==> src/rtl/i2c_slave_pkg.sv <==
// ============================================================================
// i2c_slave_pkg : shared I2C state encoding and field indices
// Revision 1.0
// ============================================================================
`default_nettype none

package i2c_slave_pkg;

  localparam int unsigned STATE_W = 4;
  localparam int unsigned RW_BIT  = 0;

  typedef enum logic [STATE_W-1:0] {
    ST_IDLE     = 4'd0,
    ST_ADDR     = 4'd1,
    ST_ADDR_ACK = 4'd2,
    ST_RX_DATA  = 4'd3,
    ST_RX_ACK   = 4'd4,
    ST_TX_DATA  = 4'd5,
    ST_TX_ACK   = 4'd6,
    ST_IGNORE   = 4'd7
  } state_e;

endpackage

`default_nettype wire

==> src/rtl/i2c_slave_bus_sync.sv <==
// ============================================================================
// i2c_bus_sync : 2-FF synchroniser and edge/START/STOP detector for SCL/SDA
// Revision 1.0
// ============================================================================
`default_nettype none

module i2c_bus_sync (
  input  logic clk,
  input  logic rst,
  input  logic scl_i,
  input  logic sda_i,
  output logic scl_s_o,
  output logic sda_s_o,
  output logic scl_rise_o,
  output logic scl_fall_o,
  output logic start_det_o,
  output logic stop_det_o
);

  logic [1:0] scl_sync_q;
  logic [1:0] sda_sync_q;
  logic       scl_prev_q;
  logic       sda_prev_q;
  logic       scl_s_q;
  logic       sda_s_q;
  logic       scl_rise_q;
  logic       scl_fall_q;
  logic       start_q;
  logic       stop_q;

  logic w_scl_rise;
  logic w_scl_fall;
  logic w_start;
  logic w_stop;

  // SDA edges are qualified by the previous SCL so a simultaneous SCL edge
  // cannot turn a data transition into a START/STOP.
  assign w_scl_rise =  scl_sync_q[1] & ~scl_prev_q;
  assign w_scl_fall = ~scl_sync_q[1] &  scl_prev_q;
  assign w_start    =  scl_prev_q & sda_prev_q & ~sda_sync_q[1];
  assign w_stop     =  scl_prev_q & ~sda_prev_q & sda_sync_q[1];

  always_ff @(posedge clk) begin
    if (rst) begin
      scl_sync_q <= 2'b11;
      sda_sync_q <= 2'b11;
      scl_prev_q <= 1'b1;
      sda_prev_q <= 1'b1;
      scl_s_q    <= 1'b1;
      sda_s_q    <= 1'b1;
      scl_rise_q <= 1'b0;
      scl_fall_q <= 1'b0;
      start_q    <= 1'b0;
      stop_q     <= 1'b0;
    end else begin
      scl_sync_q <= {scl_sync_q[0], scl_i};
      sda_sync_q <= {sda_sync_q[0], sda_i};
      scl_prev_q <= scl_sync_q[1];
      sda_prev_q <= sda_sync_q[1];
      scl_s_q    <= scl_sync_q[1];
      sda_s_q    <= sda_sync_q[1];
      scl_rise_q <= w_scl_rise;
      scl_fall_q <= w_scl_fall;
      start_q    <= w_start;
      stop_q     <= w_stop;
    end
  end

  assign scl_s_o     = scl_s_q;
  assign sda_s_o     = sda_s_q;
  assign scl_rise_o  = scl_rise_q;
  assign scl_fall_o  = scl_fall_q;
  assign start_det_o = start_q;
  assign stop_det_o  = stop_q;

endmodule

`default_nettype wire

==> src/rtl/i2c_slave.sv <==
// ============================================================================
// i2c_slave : 7-bit address I2C target with byte-wide RX/TX local interface
// Revision 1.0
// ============================================================================
`default_nettype none

module i2c_slave
  import i2c_slave_pkg::*;
#(
  parameter logic [6:0] SLAVE_ADDR = 7'h50
) (
  input  logic       clk,
  input  logic       rst,
  input  logic       scl_i,
  input  logic       sda_i,
  output logic       sda_oe_o,
  output logic [7:0] rx_data_o,
  output logic       rx_valid_o,
  input  logic [7:0] tx_data_i,
  output logic       tx_req_o,
  output logic       busy_o,
  output logic       addressed_o
);

  logic scl_s;
  logic sda_s;
  logic scl_rise;
  logic scl_fall;
  logic start_det;
  logic stop_det;

  i2c_bus_sync u_sync (
    .clk         (clk),
    .rst         (rst),
    .scl_i       (scl_i),
    .sda_i       (sda_i),
    .scl_s_o     (scl_s),
    .sda_s_o     (sda_s),
    .scl_rise_o  (scl_rise),
    .scl_fall_o  (scl_fall),
    .start_det_o (start_det),
    .stop_det_o  (stop_det)
  );

  state_e     state_q,     state_d;
  logic [2:0] bit_cnt_q,   bit_cnt_d;
  logic [7:0] shift_q,     shift_d;
  logic       phase_q,     phase_d;
  logic       sda_oe_q,    sda_oe_d;
  logic [7:0] rx_data_q,   rx_data_d;
  logic       rx_valid_q,  rx_valid_d;
  logic       tx_req_q,    tx_req_d;
  logic       busy_q,      busy_d;
  logic       addressed_q, addressed_d;

  logic [7:0] w_shift_in;
  logic       w_fall;

  assign w_shift_in = {shift_q[6:0], sda_s};
  // SDA is only ever retimed while SCL is known low.
  assign w_fall     = scl_fall & ~scl_s;

  always_ff @(posedge clk) begin
    if (rst) begin
      state_q     <= ST_IDLE;
      bit_cnt_q   <= 3'd7;
      shift_q     <= 8'h00;
      phase_q     <= 1'b0;
      sda_oe_q    <= 1'b0;
      rx_data_q   <= 8'h00;
      rx_valid_q  <= 1'b0;
      tx_req_q    <= 1'b0;
      busy_q      <= 1'b0;
      addressed_q <= 1'b0;
    end else begin
      state_q     <= state_d;
      bit_cnt_q   <= bit_cnt_d;
      shift_q     <= shift_d;
      phase_q     <= phase_d;
      sda_oe_q    <= sda_oe_d;
      rx_data_q   <= rx_data_d;
      rx_valid_q  <= rx_valid_d;
      tx_req_q    <= tx_req_d;
      busy_q      <= busy_d;
      addressed_q <= addressed_d;
    end
  end

  // phase_q: in ACK states, 0 = waiting to drive ACK, 1 = ACK driven;
  // in TX_DATA, 1 = all 8 bits clocked; in TX_ACK, 1 = master ACKed.
  always_comb begin
    state_d     = state_q;
    bit_cnt_d   = bit_cnt_q;
    shift_d     = shift_q;
    phase_d     = phase_q;
    sda_oe_d    = sda_oe_q;
    rx_data_d   = rx_data_q;
    rx_valid_d  = 1'b0;
    tx_req_d    = 1'b0;
    busy_d      = busy_q;
    addressed_d = addressed_q;

    if (start_det) begin
      state_d     = ST_ADDR;
      bit_cnt_d   = 3'd7;
      phase_d     = 1'b0;
      sda_oe_d    = 1'b0;
      addressed_d = 1'b0;
      busy_d      = 1'b1;
    end else if (stop_det) begin
      state_d     = ST_IDLE;
      bit_cnt_d   = 3'd7;
      phase_d     = 1'b0;
      sda_oe_d    = 1'b0;
      addressed_d = 1'b0;
      busy_d      = 1'b0;
    end else begin
      unique case (state_q)
        ST_IDLE: begin
          sda_oe_d = 1'b0;
        end
        ST_ADDR: begin
          if (scl_rise) begin
            shift_d = w_shift_in;
            if (bit_cnt_q == 3'd0) begin
              bit_cnt_d = 3'd7;
              phase_d   = 1'b0;
              state_d   = (w_shift_in[7:1] == SLAVE_ADDR) ? ST_ADDR_ACK : ST_IGNORE;
            end else begin
              bit_cnt_d = bit_cnt_q - 3'd1;
            end
          end
        end
        ST_ADDR_ACK: begin
          if (w_fall) begin
            if (!phase_q) begin
              sda_oe_d    = 1'b1;
              addressed_d = 1'b1;
              phase_d     = 1'b1;
            end else begin
              phase_d = 1'b0;
              if (shift_q[RW_BIT]) begin
                shift_d  = tx_data_i;
                tx_req_d = 1'b1;
                sda_oe_d = ~tx_data_i[7];
                state_d  = ST_TX_DATA;
              end else begin
                sda_oe_d = 1'b0;
                state_d  = ST_RX_DATA;
              end
            end
          end
        end
        ST_RX_DATA: begin
          if (scl_rise) begin
            shift_d = w_shift_in;
            if (bit_cnt_q == 3'd0) begin
              bit_cnt_d  = 3'd7;
              rx_data_d  = w_shift_in;
              rx_valid_d = 1'b1;
              phase_d    = 1'b0;
              state_d    = ST_RX_ACK;
            end else begin
              bit_cnt_d = bit_cnt_q - 3'd1;
            end
          end
        end
        ST_RX_ACK: begin
          if (w_fall) begin
            if (!phase_q) begin
              sda_oe_d = 1'b1;
              phase_d  = 1'b1;
            end else begin
              sda_oe_d = 1'b0;
              phase_d  = 1'b0;
              state_d  = ST_RX_DATA;
            end
          end
        end
        ST_TX_DATA: begin
          if (scl_rise) begin
            if (bit_cnt_q == 3'd0) begin
              bit_cnt_d = 3'd7;
              phase_d   = 1'b1;
            end else begin
              bit_cnt_d = bit_cnt_q - 3'd1;
              shift_d   = {shift_q[6:0], 1'b0};
            end
          end else if (w_fall) begin
            if (phase_q) begin
              sda_oe_d = 1'b0;
              phase_d  = 1'b0;
              state_d  = ST_TX_ACK;
            end else begin
              sda_oe_d = ~shift_q[7];
            end
          end
        end
        ST_TX_ACK: begin
          if (scl_rise) begin
            if (sda_s) begin
              state_d = ST_IGNORE;
            end else begin
              phase_d = 1'b1;
            end
          end else if (w_fall && phase_q) begin
            shift_d  = tx_data_i;
            tx_req_d = 1'b1;
            sda_oe_d = ~tx_data_i[7];
            phase_d  = 1'b0;
            state_d  = ST_TX_DATA;
          end
        end
        ST_IGNORE: begin
          sda_oe_d = 1'b0;
        end
        default: begin
          state_d  = ST_IDLE;
          sda_oe_d = 1'b0;
        end
      endcase
    end
  end

  assign sda_oe_o    = sda_oe_q;
  assign rx_data_o   = rx_data_q;
  assign rx_valid_o  = rx_valid_q;
  assign tx_req_o    = tx_req_q;
  assign busy_o      = busy_q;
  assign addressed_o = addressed_q;

endmodule

`default_nettype wire

==> config.mk <==
export PLATFORM = ihp-sg13g2
export DESIGN_NAME = i2c_slave
export DESIGN_NICKNAME = d
export VERILOG_FILES = /design/src/rtl/i2c_slave_pkg.sv /design/src/rtl/i2c_slave_bus_sync.sv /design/src/rtl/i2c_slave.sv
export SDC_FILE = /design/constraint.sdc
export NUM_CORES = 1
export LEC_CHECK = 0
export BUFFER_PORTS_ARGS = -buffer_cell sg13g2_buf_2
export CAP_MARGIN = 25
export CORE_ASPECT_RATIO = 0.5
export CORE_MARGIN = 25
export CORE_UTILIZATION = 40
export DETAILED_ROUTE_END_ITERATION = 7
export PLACE_DENSITY = 0.58
export SLEW_MARGIN = 15
export SYNTH_ARGS = -nofsm -noshare
export SYNTH_HDL_FRONTEND = slang
export SYNTH_SLANG_ARGS = --single-unit
==> constraint.sdc <==
create_clock -name clk -period 1.1 [get_ports clk]
set_input_delay 0.055 -clock clk [delete_from_list [all_inputs] [get_ports clk]]
set_output_delay 0.055 -clock clk [all_outputs]
set_load 0.02 [all_outputs]
==> results of run 1 <==
[power by group]
part / total, uW / switching (uW) / internal, uW
combinational: 164 / 90.8 / 72.7
clock: 989 / 383 / 605
sequential: 1870 / 12.0 / 1860
[layer usage]
metal	up-vias	wire, microns
Metal5	-	0
Metal1	1107	-
Metal4	0	284
Metal3	53	3588
Metal2	929	4231
[path summary, 6_finish.rpt]
| kind | start | end | slack, ns |
|---|---|---|---|
| worst max-delay path | state_q[2] | shift_q[2] | -0.05 |
| worst min-delay path | sda_i | u_sync.sda_sync_q[0] | 0.04 |
| worst max register to register | state_q[2] | shift_q[2] | -0.05 |
| worst min register to register | u_sync.scl_sync_q[1] | u_sync.scl_fall_o | 0.26 |
[synthesized netlist by cell type (all sizes together)]
library cell / number
nand3: 7
inv: 11
nand2: 18
and4: 2
nand4: 4
o21ai: 23
nor3: 12
and2: 6
a22oi: 5
buf: 14
and3: 2
or2: 9
a221oi: 7
dfrbpq: 38
tiehi: 1
nand2b: 18
nor4: 4
nor2: 20
nor2b: 13
or3: 4
mux2: 10
nand3b: 2
a21oi: 18
xor2: 3
[registers in the layout, summed over array words and instances (netlist names)]
register / cells
u_sync.sda_sync_q: 2
u_sync.sda_prev_q: 1
busy_o: 1
u_sync.stop_det_o: 1
shift_q: 8
state_q: 3
u_sync.scl_prev_q: 1
phase_q: 1
tx_req_o: 1
sda_oe_o: 1
u_sync.start_det_o: 1
rx_valid_o: 1
rx_data_o: 8
u_sync.scl_rise_o: 1
u_sync.scl_fall_o: 1
u_sync.scl_sync_q: 2
addressed_o: 1
bit_cnt_q: 3
[what timing repair did]
action / 4_1_cts / 5_1_grt
gates resized for setup: 8 / 17
pin swaps: 5 / 16
setup buffers: 1 / 2
endpoints found under the setup margin: 16 / 24
[critical path, stage by stage, from the launching register on]
cell and delay, ns:
dfrbpq_2 0.22, buf_2 0.09, nand3b_1 0.12, o21ai_1 0.15, a221oi_1 0.15, nand2_2 0.06, buf_8 0.09, mux2_1 0.16
[final cells by class]
type                       instances  area [sq um]
inverter                          11         72.58
tie                               38         275.8
multi-input combinational        187          1892
fill                             568          4416
timing repair buffer              88         820.1
clock inverter                     2         10.89
sequential                        38          1869
clock buffer                       9         212.3
[kinds of logic (layout without fill, tap and decap cells)]
family / after synthesis / count (layout) / synth area share
other cells: 1 / 38 / 0.001818
simple gates: 121 / 121 / 0.2764
xor+xnor: 3 / 3 / 0.01091
compound gates: 53 / 53 / 0.1322
buf+inv: 25 / 110 / 0.06682
mux: 10 / 10 / 0.04546
flops: 38 / 38 / 0.4664
[placed cells by master, fill, tap and decap left out, types with 7 or more instances in the layout]
cell      count
buf_2        34
nand2b_1     17
nand2_1      17
a221oi_1      7
inv_1        12
nor2_1       16
mux2_1       10
nor2b_1      11
or2_1         9
o21ai_1      23
dfrbpq_1     34
buf_8        15
nand3_1       7
tiehi        38
nor3_1        9
a21oi_1      18
buf_1        45
[metrics by stage]
step | instances | setup TNS, ns | total power [uW]
after floorplan | 288 | -0.1516 | 1989
after global placement | 359 | -0.5306 | 2043
after detailed placement | 359 | -0.3670 | 2044
after CTS | 371 | -0.2509 | 3051
after global routing | 373 | -0.8785 | 3134
final | 373 | -0.2985 | 3026
==> flow_metrics.tcl, run 1 <==
set metrics [dict create \
    outcome "finished, violations left" \
    violations "setup timing" \
    clkSlewWorstSetupHoldPaths_ns 0.03 \
    grt_max_degree 9 \
    grtUsagemetal4 0.001197 \
    cp_data_arrival_time_ns 1.20 \
    coreArea_sq_um 9569 \
    p_leak_uw 0.3005 \
    htree_num_levels 3 \
    final_nets 385 \
    final_util 0.5385 \
    critPathLaunchType "flop" \
    top_usage_layer "Metal2" \
    clk_path_buf_depth 2 \
    worstMarginPinSlew_ns 0.2264 \
    postSynthAreaPerCell_sq_um 15.90 \
    root_buffer "buf_8" \
    drv_fanout 0 \
    diodes 0 \
    whs_path_depth 2 \
    report.final.slew_viol_count 0 \
    drive_above_1_share 0.1903 \
    post-place-ws_ns -0.04766 \
    start_util 0.4171 \
    cts_hold_buf 0 \
    postSynthCellCount 251 \
    hp-class "input pin to flop" \
    drt_wl_total_microns 8104 \
    final_cell_area_sq_um 5153 \
    fp-row-count 18 \
    placed_area_sq_um 4783 \
    cts_tree "done" \
    dieWidth_microns 191.3 \
    critPathRequiredTime_ns 1.15 \
    drt_iter0_drc 122 \
    firstDrtPassIters 4 \
    clk_latency_ns 0.17 \
    postRouteAntennaNets 0 \
    n_tap_cell 0 \
    vias 2089 \
    yosysSeqAreaShare 0.4664 \
    place_hpwl_microns 6162 \
    cellPowerDensity_nw_per_um2 587.2 \
    drv_cap 0 \
    overflow 0 \
    critical_path_class "flop to flop" \
    synth_top_area_frac 0.4664 \
    grt_use_metal2 0.1197 \
    reg2reg_depth 7 \
    drc 0 \
    skew_ns 0.005503 \
    io_buffers 24 \
    area_growth_pct 29.09 \
    gp_congestion 0.4888 \
    viasPerCell 5.601 \
    dieHeight_microns 120.6 \
    critPathMaxFanout 7 \
    finalSetupViolCount 8 \
    hold_violations 0 \
    fin_crit_ns 1.148 \
    crit_path_end_kind "flop" \
    yosys_warnings 1 \
    ios 25 \
    synth_cell_types 32 \
    rsz0062_at_grt "true" \
    grtUsagemetal3 0.07881 \
    cts_made_buffers 9 \
    ys_ff_latch 38 \
    syn_area_sq_um 3992 \
    routedWlPerCell_microns 21.73 \
    fmax_mhz 871.4 \
    worst_slack_ns -0.04764 \
    grt_pass1_wl_microns 12720 \
    peakVddDrop_mv 23.61 \
    netlist_top_cells_area "dfrbpq_1, o21ai_1, mux2_1" \
    clkSinkCount 38 \
    timing.final.crit_share 1.043 \
    slew-limit-headroom 0.9097 \
    dieArea_sq_um 23070 \
    grt_pass1_vias 2130 \
    antenna_found_initial 0 \
    grtUsageTotal 0.04861 \
    yosysTopAreaCell "dfrbpq_1" \
    whs_ns 0.04444 \
]
Note: power is estimated with default switching activity, not from simulation.
==> inputs of run 2 (changes only) <==
==> constraint.sdc (replaced) <==
create_clock -name clk -period 0.9 [get_ports clk]
set_input_delay 0.045 -clock clk [delete_from_list [all_inputs] [get_ports clk]]
set_output_delay 0.045 -clock clk [all_outputs]
set_load 0.02 [all_outputs]
==> run 2 against run 1 <==
Effect of this change: the flow still finishes with violations (setup timing); power grew 23%; final cell count grew 9.4%; sequential power grew 22%; sequential share of layout area shrank 2.7 points; global-route usage grew 0.43 points; clock power grew 21%; critical path depth shrank 1; utilization grew 4.3 points; flip-flop and latch count is the same; die area is the same; worst setup slack lost 0.18 ns; via count grew 6.7%; largest power group unchanged.
==> flow_metrics.tcl, run 2 (synthesis gave the netlist of run 1 again) <==
set metrics [dict create \
    outcome "finished, violations left" \
    violations "setup timing" \
    critical_path_class "flop to flop" \
    crit_path_end_kind "flop" \
    power.share.sequential 0.616 \
    final_cell_area_sq_um 5568 \
    antenna_found_initial 0 \
    r2r-end "rx_data_o[4]" \
    vias 2229 \
    clkPwrFrac 0.324 \
    drv_fanout 0 \
    metal3_length_microns 3864 \
    placed_area_sq_um 4986 \
    grt_pass1_vias 2247 \
    viasPerCell 5.463 \
    area_growth_pct 39.50 \
    cts_made_buffers 9 \
    worstMarginPinSlew_ns 0.2288 \
    start_util 0.4171 \
    hold_violations 0 \
    clk_latency_ns 0.17 \
    firstDrtPassIters 4 \
    whs_ns 0.03813 \
    overflow 0 \
    intPower_uw 3114 \
    r2r-start "bit_cnt_q[0]" \
    grt_max_degree 9 \
    cp_slowest_cell "and4_2" \
    critPathMaxFanout 5 \
    ios 25 \
    worstPathCellList "or3_1 -> nor2_2 -> and4_2 -> buf_8 -> nand2_2 -> a21oi_2" \
    critPathRequiredTime_ns 0.94 \
    multi_input_area_sq_um 1996 \
    metal2Wirelength_microns 4504 \
    nFillCells 542 \
    fin_crit_ns 1.131 \
    routedWlPerCell_microns 21.76 \
    final_nets 420 \
    timing.final.crit_share 1.256 \
    clkSinkCount 38 \
    finalSetupViolCount 25 \
    dieArea_sq_um 23070 \
    dieHeight_microns 120.6 \
    worst_slack_ns -0.2307 \
    hold_path.startpoint "scl_i" \
    fp-row-count 18 \
    slew-limit-headroom 0.9088 \
    htree_num_levels 3 \
    p_leak_uw 0.2805 \
    drive_above_1_share 0.2353 \
    peakVddDrop_mv 7.860 \
    cts_tree "done" \
    drt_wl_total_microns 8879 \
    power_switching_uw 598.2 \
    rsz0062_at_grt "true" \
    root_buffer "buf_8" \
    io_buffers 24 \
    wl_metal4_microns 508 \
    cp_data_arrival_time_ns 1.17 \
    r2r_setup_slack_ns -0.23 \
    skew_ns 0.002701 \
    final_util 0.5819 \
    hold_path_end "u_sync.scl_sync_q[0]" \
    whs_path_depth 2 \
    grtUsageTotal 0.05287 \
    drv_cap 0 \
    mostFrequentLayoutCell "buf_1" \
    fmax_mhz 884.4 \
    drt_iter0_drc 167 \
    grt_pass1_wl_microns 13850 \
    postRouteAntennaNets 0 \
    slowest_delay_ns 0.30 \
    gp_congestion 0.5071 \
    clkSlewWorstSetupHoldPaths_ns 0.03 \
    share_comb_of_total_power 0.060 \
    power.total_uw 3713 \
    dieWidth_microns 191.3 \
    diodes 0 \
    clk_path_buf_depth 2 \
    regArea_sq_um 1871 \
    drc 0 \
    coreArea_sq_um 9569 \
    cellPowerDensity_nw_per_um2 666.8 \
    n_tap_cell 0 \
    critPathLaunchType "flop" \
    place_hpwl_microns 6895 \
    reg2reg_depth 6 \
    layout_common_cells "buf_1, tiehi, buf_2" \
    hp-class "input pin to flop" \
    report.final.slew_viol_count 0 \
    sw_frac_of_total 0.1611 \
]
run 2: worst max-delay path by stage:
stage / startpoint / end / slack, ns / cells past startpoint
final: bit_cnt_q[0] / rx_data_o[4] / -0.23 / 6
after detailed placement: u_sync.scl_prev_q / state_q[2] / -0.25 / 6
after global routing: u_sync.scl_prev_q / phase_q / -0.31 / 7
after floorplan: u_sync.scl_prev_q / shift_q[2] / -0.22 / 5
after global placement: state_q[2] / phase_q / -0.21 / 6
after CTS: u_sync.scl_prev_q / state_q[2] / -0.22 / 7
run 2: layout make-up:
class	count	area share
clock buffers	9	0.03812
clock inverters	2	0.001955
inverters	11	0.01303
multi-input cells	187	0.3584
flip-flops and latches	38	0.3359
tie cells	38	0.04953
repair buffers	123	0.2030
run 2: metal layers:
metal	GRT usage	share of wire	vias up
Metal5	0	0.00023	-
Metal4	0.001795	0.057	2
Metal3	0.08482	0.44	91
Metal2	0.1309	0.51	953
Metal1	-	-	1183
run 2: power by group through the flow:
stage | Combinational [uW] | Sequential (uW) | Clock, uW
CTS | 214 | 2290 | 1240
floorplan | 135 | 2300 | 0
finish | 223 | 2290 | 1200
detailed placement | 207 | 2300 | 0
global placement | 206 | 2300 | 0
global route | 249 | 2290 | 1310
run 2: stage by stage:
stage               setup TNS [ns]  worst slack (ns)  std cells
finish                      -4.753           -0.2307        408
global route                -6.457           -0.3112        408
CTS                         -4.133           -0.2208        404
detailed placement          -5.109           -0.2473        384
global placement            -4.592           -0.2085        384
floorplan                   -2.630           -0.2212        288
run 2: what timing repair did:
action,CTS,global route
gates cloned,0,0
pin swaps,25,21
resized for setup,33,17
setup buffers,9,5
setup endpoints to repair,27,27
hold buffers,0,0
run 2: critical path: cells and delay by family, from the launching register on:
family	cells	cell delay [ns]
AO/OA/AOI/OAI	1	0.07
flip-flops	1	0.17
AND/OR/NAND/NOR	4	0.65
buffers and inverters	1	0.12
